<file path="src/rtl/counter_arbiter.sv">
// rtl/counter_arbiter.sv - round-robin arbiter owning one shared programmable modulo counter
// Grants the counter to one requester at a time and reports completion or abort with a pulse.
module counter_arbiter #(
  parameter  int SIZE = 3,
  parameter  int NREQ = 4,
  localparam int IDW  = $clog2(NREQ)
) (
  input  logic                 clk,
  input  logic                 reset,
  input  logic [NREQ-1:0]      req,
  input  logic [NREQ*SIZE-1:0] maxval,
  output logic [NREQ-1:0]      gnt,
  output logic                 busy,
  output logic [SIZE-1:0]      count,
  output logic                 done,
  output logic [IDW-1:0]       done_id,
  output logic                 abort
);

  typedef enum logic {IDLE, RUN} state_t;

  state_t          state_q;
  logic [IDW-1:0]  ptr_q;
  logic [IDW-1:0]  owner_q;
  logic [SIZE-1:0] mreg_q;
  logic [NREQ-1:0] gnt_q;
  logic            busy_q;
  logic [SIZE-1:0] count_q;
  logic            done_q;
  logic [IDW-1:0]  done_id_q;
  logic            abort_q;

  logic [IDW-1:0]  win_idx;
  logic [IDW:0]    cand;
  logic            found;
  logic [IDW-1:0]  ptr_d;

  // Rotating first-match search starting at ptr_q; cand is kept below NREQ for any NREQ.
  always_comb begin
    win_idx = ptr_q;
    found   = 1'b0;
    cand    = '0;
    for (int k = 0; k < NREQ; k++) begin
      cand = {1'b0, ptr_q} + (IDW+1)'(k);
      if (cand >= (IDW+1)'(NREQ)) begin
        cand = cand - (IDW+1)'(NREQ);
      end
      if (!found && req[cand[IDW-1:0]]) begin
        found   = 1'b1;
        win_idx = cand[IDW-1:0];
      end
    end
  end

  assign ptr_d = (owner_q == IDW'(NREQ-1)) ? '0 : owner_q + 1'b1;

  always_ff @(posedge clk or negedge reset) begin
    if (!reset) begin
      state_q   <= IDLE;
      ptr_q     <= '0;
      owner_q   <= '0;
      mreg_q    <= '0;
      gnt_q     <= '0;
      busy_q    <= 1'b0;
      count_q   <= '0;
      done_q    <= 1'b0;
      done_id_q <= '0;
      abort_q   <= 1'b0;
    end else begin
      done_q  <= 1'b0;
      abort_q <= 1'b0;
      case (state_q)
        IDLE: begin
          if (|req) begin
            state_q <= RUN;
            owner_q <= win_idx;
            gnt_q   <= NREQ'(1) << win_idx;
            busy_q  <= 1'b1;
            mreg_q  <= maxval[win_idx*SIZE +: SIZE];
            count_q <= '0;
          end
        end
        RUN: begin
          // Completion wins over a request dropped in the final cycle.
          if (count_q == mreg_q) begin
            state_q   <= IDLE;
            gnt_q     <= '0;
            busy_q    <= 1'b0;
            count_q   <= '0;
            done_q    <= 1'b1;
            done_id_q <= owner_q;
            ptr_q     <= ptr_d;
          end else if (!req[owner_q]) begin
            state_q   <= IDLE;
            gnt_q     <= '0;
            busy_q    <= 1'b0;
            count_q   <= '0;
            abort_q   <= 1'b1;
            done_id_q <= owner_q;
            ptr_q     <= ptr_d;
          end else begin
            count_q <= count_q + 1'b1;
          end
        end
        default: state_q <= IDLE;
      endcase
    end
  end

  assign gnt     = gnt_q;
  assign busy    = busy_q;
  assign count   = count_q;
  assign done    = done_q;
  assign done_id = done_id_q;
  assign abort   = abort_q;

endmodule

</file>
<file path="config.mk">
export PLATFORM = asap7
export DESIGN_NAME = counter_arbiter
export DESIGN_NICKNAME = d
export VERILOG_FILES = /design/src/rtl/counter_arbiter.sv
export SDC_FILE = /design/constraint.sdc
export NUM_CORES = 1
export LEC_CHECK = 0
export BUFFER_PORTS_ARGS = -buffer_cell BUFx2_ASAP7_75t_R
export CAP_MARGIN = 5
export CORE_AREA = 0.8 0.8 6.9 8.3
export CORNER = WC
export DETAILED_ROUTE_END_ITERATION = 12
export DIE_AREA = 0 0 7.7 9.1
export GPL_TIMING_DRIVEN = 0
export HOLD_SLACK_MARGIN = 15.0
export PLACE_DENSITY_LB_ADDON = 0.3
export SLEW_MARGIN = 20
export SYNTH_ARGS = -nofsm -noshare
export SYNTH_HDL_FRONTEND = slang
export SYNTH_SLANG_ARGS = --single-unit
</file>
<file path="constraint.sdc">
# times in ps, capacitances in fF
create_clock -name clk -period 1195 [get_ports clk]
set_clock_uncertainty 15 [all_clocks]
set_input_delay 298.75 -clock clk [delete_from_list [all_inputs] [get_ports clk]]
set_output_delay 298.75 -clock clk [all_outputs]
set_load 0.5 [all_outputs]
</file>
<file path="asap7_excerpts/config.mk">
# Some lines of asap7/config.mk
# The design's config.mk overrides what is set with ?=.
export DONT_USE_CELLS          = *x1p*_ASAP7* *xp*_ASAP7*
export DONT_USE_CELLS          += SDF* ICG*
export MIN_ROUTING_LAYER       ?= M2
export MIN_CLK_ROUTING_LAYER   ?= M4
export MAX_ROUTING_LAYER       ?= M7
</file>
<file path="asap7_excerpts/tech.lef">
# Some lines of asap7/lef/asap7_tech_1x_201209.lef
LAYER M1
  TYPE ROUTING ;
  DIRECTION VERTICAL ;
  PITCH 0.036 ;
  WIDTH 0.018 ;
END M1
LAYER M2
  TYPE ROUTING ;
  DIRECTION HORIZONTAL ;
  WIDTH 0.018 ;
  PITCH 0.045 0.036 ;
END M2
LAYER M3
  TYPE ROUTING ;
  DIRECTION VERTICAL ;
  PITCH 0.036 ;
  WIDTH 0.018 ;
END M3
LAYER M4
  TYPE ROUTING ;
  DIRECTION HORIZONTAL ;
  PITCH 0.048 ;
  WIDTH 0.024 ;
END M4
LAYER M5
  TYPE ROUTING ;
  DIRECTION VERTICAL ;
  PITCH 0.048 ;
  WIDTH 0.024 ;
END M5
LAYER M6
  TYPE ROUTING ;
  DIRECTION HORIZONTAL ;
  PITCH 0.064 ;
  WIDTH 0.032 ;
END M6
LAYER M7
  TYPE ROUTING ;
  DIRECTION VERTICAL ;
  PITCH 0.064 ;
  WIDTH 0.032 ;
  TYPE ROUTING ;
  DIRECTION VERTICAL ;
END M7
# Some lines of asap7/lef/asap7sc7p5t_28_R_1x_220121a.lef
SITE asap7sc7p5t
  CLASS CORE ;
  SIZE 0.054 BY 0.270 ;
END asap7sc7p5t
</file>
<file path="asap7_excerpts/setRC.tcl">
# Some lines of asap7/setRC.tcl
# Resistance in kohm and capacitance in fF, per um of wire. Final timing uses extracted values instead.
set_layer_rc -layer M2 -resistance 4.62311E-02 -capacitance 1.84542E-01
set_layer_rc -layer M3 -resistance 3.63251E-02 -capacitance 1.53955E-01
set_layer_rc -layer M4 -resistance 2.03083E-02 -capacitance 1.89434E-01
set_layer_rc -layer M5 -resistance 1.93005E-02 -capacitance 1.71593E-01
set_layer_rc -layer M6 -resistance 1.18619E-02 -capacitance 1.76146E-01
set_layer_rc -layer M7 -resistance 1.25311E-02 -capacitance 1.47030E-01
set_wire_rc -signal -resistance 3.23151E-02 -capacitance 1.73323E-01
set_wire_rc -clock -resistance 5.13971E-02 -capacitance 1.44549E-01
</file>
<file path="asap7_excerpts/cells.lib">
/* Parts of the Liberty data used for synthesis and timing (excerpt, values as in the source).
   Cells: for some kinds of gate, the type with the most total area after synthesis. Some cells of
   the worst setup path after synthesis are included. Some of that path's arcs have their delay
   table, in full. Of an arc's conditions, only those that set its delay on the path are kept.
   Further tables are examples, with their first few index points only. All files have the units and
   conditions of the first. Other cells, attributes and tables are omitted. */
/* asap7/lib/NLDM/asap7sc7p5t_AO_RVT_SS_nldm_211120.lib.gz */
library (asap7sc7p5t_AO_RVT_SS_nldm_211120) {
  delay_model : table_lookup;
  capacitive_load_unit (1,ff);
  leakage_power_unit : "1pW";
  time_unit : "1ps";
  voltage_unit : "1V";
  input_threshold_pct_fall : 50;
  input_threshold_pct_rise : 50;
  nom_temperature : 100;
  nom_voltage : 0.63;
  output_threshold_pct_fall : 50;
  output_threshold_pct_rise : 50;
  slew_lower_threshold_pct_fall : 10;
  slew_lower_threshold_pct_rise : 10;
  slew_upper_threshold_pct_fall : 90;
  slew_upper_threshold_pct_rise : 90;
  operating_conditions (PVT_0P63V_100C) {
    process : 1;
    temperature : 100;
    voltage : 0.63;
  }
  lu_table_template (delay_template_7x7_x1) {
    variable_1 : input_net_transition;
    variable_2 : total_output_net_capacitance;
  }
  cell (AO221x1_ASAP7_75t_R) {
    area : 0.1458;
    pin (Y) {
      direction : output;
      function : "(A1 * A2) + (B1 * B2) + (C)";
      max_capacitance : 46.08;
      timing () {
        related_pin : "A2";
        timing_sense : positive_unate;
        timing_type : combinational;
        when : "(A1 * B1 * !B2 * !C)";
        cell_fall (delay_template_7x7_x1) {
          index_1 ("5, 10, 20, 40, 80, 160, 320");
          index_2 ("0.72, 1.44, 2.88, 5.76, 11.52, 23.04, 46.08");
          values ( \
            "44.5022, 50.027, 59.0745, 74.6195, 103.308, 159.303, 270.783", \
            "45.8792, 51.4081, 60.4842, 76.0376, 104.715, 160.711, 272.191", \
            "48.1024, 53.6493, 62.7112, 78.2668, 106.947, 162.947, 274.429", \
            "52.0013, 57.5661, 66.5606, 82.1265, 110.839, 166.836, 278.319", \
            "58.2585, 63.925, 73.0472, 88.6695, 117.442, 173.403, 284.912", \
            "66.6501, 72.6283, 82.2354, 98.2961, 127.351, 183.498, 294.924", \
            "77.2779, 83.8175, 94.0576, 110.72, 140.178, 196.501, 308.126" \
          );
        }
      }
    }
    pin (A1) {
      direction : input;
      capacitance : 0.437155;
      rise_capacitance : 0.434319;
      fall_capacitance : 0.437155;
    }
    pin (A2) {
      direction : input;
      capacitance : 0.404668;
      rise_capacitance : 0.403759;
      fall_capacitance : 0.404668;
    }
    pin (B1) {
      direction : input;
      capacitance : 0.483656;
      rise_capacitance : 0.483545;
      fall_capacitance : 0.483656;
    }
    pin (B2) {
      direction : input;
      capacitance : 0.451061;
      rise_capacitance : 0.451061;
      fall_capacitance : 0.44697;
    }
    pin (C) {
      direction : input;
      capacitance : 0.447895;
      rise_capacitance : 0.443705;
      fall_capacitance : 0.447895;
    }
  }
}
/* asap7/lib/NLDM/asap7sc7p5t_INVBUF_RVT_SS_nldm_220122.lib.gz */
library (asap7sc7p5t_INVBUF_RVT_SS_nldm_211120) {
  lu_table_template (delay_template_7x7_x1) {
    variable_1 : input_net_transition;
    variable_2 : total_output_net_capacitance;
  }
  cell (BUFx6f_ASAP7_75t_R) {
    area : 0.1458;
    leakage_power () {
      value : 5657.71;
    }
    pin (Y) {
      direction : output;
      function : "A";
      max_capacitance : 184.32;
      timing () {
        related_pin : "A";
        timing_sense : positive_unate;
        timing_type : combinational;
        cell_fall (delay_template_7x7_x1) {
          index_1 ("5, 10, 20, 40, 80, 160, 320");
          index_2 ("2.88, 5.76, 11.52, 23.04, 46.08, 92.16, 184.32");
          values ( \
            "23.4347, 26.8166, 32.4494, 42.4492, 61.4884, 99.0754, 174.014", \
            "25.3251, 28.6431, 34.2268, 44.2316, 63.2571, 100.827, 175.808", \
            "28.8082, 32.1925, 37.8381, 47.8333, 66.8814, 104.484, 179.415", \
            "35.6888, 39.0962, 44.7122, 54.6717, 73.7153, 111.175, 186.126", \
            "45.8207, 49.4843, 55.4354, 65.6246, 84.6795, 122.125, 197.015", \
            "59.1864, 63.2342, 69.599, 80.1976, 99.4632, 136.81, 211.456", \
            "76.2117, 80.7925, 87.8708, 99.0524, 118.571, 156.154, 230.7" \
          );
        }
      }
    }
    pin (A) {
      direction : input;
      capacitance : 1.11924;
      rise_capacitance : 1.11924;
      fall_capacitance : 1.11802;
    }
  }
  cell (INVx1_ASAP7_75t_R) {
    area : 0.04374;
    leakage_power () {
      value : 707.158;
    }
    pin (Y) {
      direction : output;
      function : "!A";
      max_capacitance : 46.08;
    }
    pin (A) {
      direction : input;
      capacitance : 0.578766;
      rise_capacitance : 0.578766;
      fall_capacitance : 0.578112;
    }
  }
}
/* asap7/lib/NLDM/asap7sc7p5t_OA_RVT_SS_nldm_211120.lib.gz */
library (asap7sc7p5t_OA_RVT_SS_nldm_211120) {
  lu_table_template (delay_template_7x7_x1) {
    variable_1 : input_net_transition;
    variable_2 : total_output_net_capacitance;
  }
  cell (OA211x2_ASAP7_75t_R) {
    area : 0.11664;
    pin (Y) {
      direction : output;
      function : "(A1 * B * C) + (A2 * B * C)";
      max_capacitance : 92.16;
      timing () {
        related_pin : "C";
        timing_sense : positive_unate;
        timing_type : combinational;
        when : "(A1 * A2 * B)";
        cell_fall (delay_template_7x7_x1) {
          index_1 ("5, 10, 20, 40, 80, 160, 320");
          index_2 ("1.44, 2.88, 5.76, 11.52, 23.04, 46.08, 92.16");
          values ( \
            "55.3076, 61.622, 71.4805, 87.7391, 116.997, 173.55, 285.534", \
            "56.8892, 63.1709, 73.0247, 89.2667, 118.586, 175.052, 287.016", \
            "60.2558, 66.5479, 76.3532, 92.6877, 122.004, 178.452, 290.452", \
            "67.6786, 73.9354, 83.786, 100.105, 129.462, 185.945, 297.911", \
            "82.7357, 88.9136, 98.7675, 115.105, 144.441, 200.895, 312.886", \
            "109.168, 115.834, 126.065, 142.508, 171.878, 228.248, 340.224", \
            "146.833, 154.321, 165.662, 183.218, 213.314, 269.73, 381.673" \
          );
        }
      }
    }
    pin (A1) {
      direction : input;
      capacitance : 0.452518;
      rise_capacitance : 0.450054;
      fall_capacitance : 0.452518;
    }
    pin (A2) {
      direction : input;
      capacitance : 0.481403;
      rise_capacitance : 0.481403;
      fall_capacitance : 0.480953;
    }
    pin (B) {
      direction : input;
      capacitance : 0.364942;
      rise_capacitance : 0.364942;
      fall_capacitance : 0.359935;
    }
    pin (C) {
      direction : input;
      capacitance : 0.375156;
      rise_capacitance : 0.375156;
      fall_capacitance : 0.368269;
    }
  }
  cell (OA21x2_ASAP7_75t_R) {
    area : 0.10206;
    leakage_power () {
      value : 2495.68;
    }
    pin (Y) {
      direction : output;
      function : "(A1 * B) + (A2 * B)";
      max_capacitance : 92.16;
    }
    pin (A1) {
      direction : input;
      capacitance : 0.513005;
      rise_capacitance : 0.508331;
      fall_capacitance : 0.513005;
    }
    pin (A2) {
      direction : input;
      capacitance : 0.542924;
      rise_capacitance : 0.542924;
      fall_capacitance : 0.542145;
    }
    pin (B) {
      direction : input;
      capacitance : 0.531608;
      rise_capacitance : 0.531608;
      fall_capacitance : 0.525547;
    }
  }
}
/* asap7/lib/NLDM/asap7sc7p5t_SEQ_RVT_SS_nldm_220123.lib */
library (asap7sc7p5t_SEQ_RVT_SS_nldm_220123) {
  power_lut_template (passive_power_template_7x1) {
    variable_1 : input_transition_time;
  }
  cell (DFFASRHQNx1_ASAP7_75t_R) {
    area : 0.37908;
    leakage_power () {
      value : 4004.39;
    }
    pin (QN) {
      direction : output;
      function : "IQN";
      max_capacitance : 46.08;
    }
    pin (CLK) {
      direction : input;
      capacitance : 0.433982;
      rise_capacitance : 0.433982;
      fall_capacitance : 0.433396;
      internal_power () {
        when : "(!D * !RESETN * !SETN * !QN)";
        rise_power (passive_power_template_7x1) {
          index_1 ("5, 10");
          values ( \
            "0.212268, 0.210696" \
          );
        }
      }
    }
    pin (D) {
      direction : input;
      capacitance : 0.527811;
      rise_capacitance : 0.527811;
      fall_capacitance : 0.521693;
    }
    pin (RESETN) {
      direction : input;
      capacitance : 0.704025;
      rise_capacitance : 0.704025;
      fall_capacitance : 0.701066;
    }
    pin (SETN) {
      direction : input;
      capacitance : 1.02641;
      rise_capacitance : 1.02641;
      fall_capacitance : 1.0259;
    }
    ff (IQN,IQNN) {
      clear : "!SETN";
      clocked_on : "CLK";
      next_state : "!D";
      preset : "!RESETN";
    }
  }
}
/* asap7/lib/NLDM/asap7sc7p5t_SIMPLE_RVT_SS_nldm_211120.lib.gz */
library (asap7sc7p5t_SIMPLE_RVT_SS_nldm_211120) {
  cell (NAND2x1_ASAP7_75t_R) {
    area : 0.08748;
    leakage_power () {
      value : 1019.9;
    }
    pin (Y) {
      direction : output;
      function : "(!A) + (!B)";
      max_capacitance : 46.08;
    }
    pin (A) {
      direction : input;
      capacitance : 0.924899;
      rise_capacitance : 0.924899;
      fall_capacitance : 0.89242;
    }
    pin (B) {
      direction : input;
      capacitance : 0.924444;
      rise_capacitance : 0.924352;
      fall_capacitance : 0.924444;
    }
  }
}
</file>
Use of the excerpt's cells after synthesis:

Instances and area
* DFFASRHQNx1: number 20, area of all instances 7.582 um^2
* NAND2x1: number 13, area of all instances 1.137 um^2
* BUFx6f: number 7, area of all instances 1.021 um^2
* OA21x2: number 10, area of all instances 1.021 um^2
* INVx1: number 19, area of all instances 0.831 um^2
* AO221x1: number 5, area of all instances 0.729 um^2
* OA211x2: number 6, area of all instances 0.700 um^2
* types not in the excerpt (23): number 57, area of all instances 6.065 um^2
* total: number 137, area of all instances 19.085 um^2

Cell delays on the worst setup path before layout:

OpenSTA, ideal clock, no wires.

* kind: input to register
* arrival at the input port: 298.8 ps

Arc by arc
* BUFx6f: pins A -> Y, edges fall -> fall, slew at the input 0.0 ps, fanout 8, load 4.74 fF, cell delay 23.8 ps
* OR2x2: pins A -> Y, edges fall -> fall, slew at the input 15.3 ps, fanout 1, load 0.42 fF, cell delay 34.5 ps
* AO32x1: pins B1 -> Y, edges fall -> fall, slew at the input 12.5 ps, fanout 2, load 1.51 fF, cell delay 50.0 ps
* AO221x1: pins C -> Y, edges fall -> fall, slew at the input 26.3 ps, fanout 1, load 1.12 fF, cell delay 52.4 ps
* BUFx6f: pins A -> Y, edges fall -> fall, slew at the input 24.0 ps, fanout 9, load 5.04 fF, cell delay 32.7 ps
* AO221x1: pins A2 -> Y, edges fall -> fall, slew at the input 16.0 ps, fanout 1, load 0.37 fF, cell delay 44.5 ps
* OA211x2: pins C -> Y, edges fall -> fall, slew at the input 15.7 ps, fanout 1, load 1.12 fF, cell delay 57.4 ps
* BUFx6f: pins A -> Y, edges fall -> fall, slew at the input 22.9 ps, fanout 1, load 0.52 fF, cell delay 27.0 ps

* arrival time: 621.1 ps
* data required time: 1169.4 ps
* path slack: 548.4 ps

==> flow_metrics.tcl <==
set metrics [dict create \
    timing.rr.start "ptr_q[1]" \
    synthesis.area_sq_um 19.1 \
    syn2layout_area_growth_pct 24.1 \
    dieArea_sq_um 70.1 \
    r2r-end "mreg_q[2]" \
    ys_seq_area_share_pct 39.7 \
    holdPathEnd "gnt[2]" \
    floorplan.initialDensity_pct 43.3 \
    m3_length_um 178 \
    clock_latency_ps 66 \
    crit_required_ps 1220 \
    worstMarginPinSlew_ps 137 \
    cts_buffers 3 \
    cts_hold_buffers 0 \
    vias 1361 \
    clkSlewWorstSetupHoldPaths_ps 47 \
    fp.dieW_um 7.70 \
    setup_viol_count_final 0 \
    cp_max_fo 6 \
    nets 206 \
    cts-root-buf "BUFx2" \
    wl_m2_um 121 \
    wl_per_cell_um 1.39 \
    cts_tree "built" \
    die_h_um 9.10 \
    max_freq_mhz 1660 \
    grt_max_degree 21 \
    portBuffers 27 \
    r2r_slack_ps 730 \
    routed_wirelength_um 333 \
    min_path_type "register to register" \
    worstPathArrival_ps 626 \
    cp-start-kind "input pin" \
    core_area_sq_um 44.1 \
    synth_seq_cells 20 \
    rr_worst_depth 7 \
    status "finished clean" \
    first_pass_iters 2 \
    synthCells 137 \
    ir_drop_uv 784 \
    maxSlewHeadroom_pct 57.2 \
    timing_worst_setup_path_type "input pin to register" \
    antennaDiodeCount 0 \
    ys.warnings.count 1 \
    antenna_left 0 \
    drive_gt1_share_pct 42.5 \
    hold_depth 1 \
    drv_cap 0 \
    io_pins 30 \
    hpwl_um 277 \
    slew_viol_final 0 \
    period_share_pct 50.3 \
    setup_tns_ps 0 \
    min-delay-start "gnt[2]" \
    wl_m4_um 16 \
    post-route-min-period_ps 601 \
    grt_pass1_wl_um 558 \
    power_w 0.0000981 \
    cts_buffer_depth 2 \
    grt_pass1_vias 1317 \
    finalHoldViolCount 0 \
    final_util_pct 53.7 \
    drcViolationCount 0 \
    drtIter0Drc 52 \
    pwr_density_cell_mw_per_mm2 4140 \
    syn_avg_cell_area_sq_um 0.139 \
    fp-row-count 27 \
    grt.total_usage_pct 6.33 \
    ctsResizeCount 0 \
    htree_levels 1 \
    synthDistinctLibCells 30 \
    worstSetupEndpointType "register" \
    routabilityCongestion 0.481 \
    post-cts-setup-buffers 0 \
    preCtsSetupSlack_ps 520 \
    grt_overflow 0 \
    leakage_nw 218 \
    setup_slack_ps 594 \
    hold_ws_ps 69.1 \
    rsz0062_at_grt "no" \
    via_per_inst 5.67 \
    clock_sinks 20 \
]
[through the flow]
stage / cells / instance area, sq um
final: 240 / 23.7
after global routing: 240 / 23.7
after CTS: 240 / 23.7
after detailed placement: 237 / 23.5
after global placement: 237 / 23.5
after floorplan: 156 / 19.9
[worst max-delay path by stage]
| stage | to | slack (ps) | startpoint | cells past startpoint |
|---|---|---|---|---|
| floorplan | mreg_q[2] | 548 | req[2] | 8 |
| global placement | mreg_q[0] | 525 | req[1] | 7 |
| detailed placement | mreg_q[0] | 520 | req[1] | 7 |
| CTS | mreg_q[0] | 595 | req[1] | 7 |
| global route | mreg_q[0] | 592 | req[1] | 7 |
| finish | mreg_q[0] | 594 | req[1] | 7 |
[registers in the layout (all words and copies together), names as in the netlist]
register and flops:
count 3, ptr_q 2, owner_q 2, abort 1, busy 1, done_id 2
mreg_q 3, state_q 1, done 1, gnt 4
[layout by cell type, fill, tap and decap left out]
| master | instances |
|---|---|
| OA21x2 | 10 |
| AOI22x1 | 1 |
| AND3x1 | 2 |
| AO21x1 | 7 |
| OR4x1 | 1 |
| TIEHIx1 | 20 |
| NAND2x2 | 1 |
| OA211x2 | 6 |
| AOI21x1 | 1 |
| OR3x1 | 3 |
| BUFx6f | 7 |
| DFFASRHQNx1 | 20 |
| NOR2x1 | 3 |
| INVx1 | 19 |
| AO21x2 | 2 |
| AO32x1 | 4 |
| BUFx4f | 1 |
| NAND2x1 | 13 |
| AND2x2 | 7 |
| INVx2 | 1 |
| OAI22x1 | 2 |
| OR4x2 | 1 |
| AO221x1 | 5 |
| AO22x1 | 1 |
| BUFx2 | 34 |
| OAI21x1 | 4 |
| NAND3x1 | 1 |
| OA31x2 | 1 |
| XNOR2x2 | 5 |
| OR2x2 | 3 |
[power by group]
group,leakage [nW],internal [W],total (W),switching (W)
Clock,2.83,0.00000204,0.00000632,0.00000428
Combinational,168,0.0000344,0.0000615,0.0000269
Sequential,46.9,0.0000251,0.0000303,0.00000509
[layout make-up]
type                            count  area (sq um)
Multi-Input combinational cell     84          9.14
Tie cell                           20         0.875
Timing Repair Buffer               27          1.97
Clock buffer                        3         0.219
Fill cell                         239          20.4
Sequential cell                    20          7.58
Tap cell                           54          1.57
Buffer                             12          1.43
Inverter                           20         0.889
[layer usage]
metal / GRT usage, % / share of wire, %
M7: 0 / 0
M6: 0 / 0
M5: 2.84 / 4.8
M4: 1.38 / 4.8
M3: 13.8 / 53
M2: 12.7 / 36
[cell families (layout without fill, tap and decap cells)]
| logic type | count (synthesis) | after routing | share of synthesized area, % |
|---|---|---|---|
| AO/OA/AOI/OAI | 44 | 44 | 26.7 |
| AND/OR/NAND/NOR | 35 | 35 | 17.0 |
| buffers and inverters | 32 | 62 | 12.1 |
| flip-flops | 20 | 20 | 39.7 |
| XOR/XNOR | 5 | 5 | 4.20 |
| other | 1 | 20 | 0.229 |
[synthesized netlist by cell type, drive strengths merged]
| cell | instances | share of area [%] |
|---|---|---|
| AND2 | 7 | 3.2 |
| AND3 | 2 | 0.92 |
| AO21 | 9 | 4.3 |
| AO22 | 1 | 0.69 |
| AO221 | 5 | 3.8 |
| AO32 | 4 | 2.4 |
| AOI21 | 1 | 0.61 |
| AOI22 | 1 | 0.76 |
| BUF | 12 | 7.5 |
| DFFASRHQN | 20 | 40 |
| INV | 20 | 4.7 |
| NAND2 | 14 | 6.7 |
| NAND3 | 1 | 0.84 |
| NOR2 | 3 | 1.4 |
| OA21 | 10 | 5.3 |
| OA211 | 6 | 3.7 |
| OA31 | 1 | 1.1 |
| OAI21 | 4 | 2.4 |
| OAI22 | 2 | 1.5 |
| OR2 | 3 | 1.4 |
| OR3 | 3 | 1.4 |
| OR4 | 2 | 1.1 |
| TIEHI | 1 | 0.23 |
| XNOR2 | 5 | 4.2 |
[critical path: stages]
cell and delay, ps:
BUFx2 34, OR4x2 86, AND2x2 51, NAND3x1 44, AO221x1 46, OA211x2 42
BUFx6f 23
No activity file was read; power rests on OpenSTA's default activity.
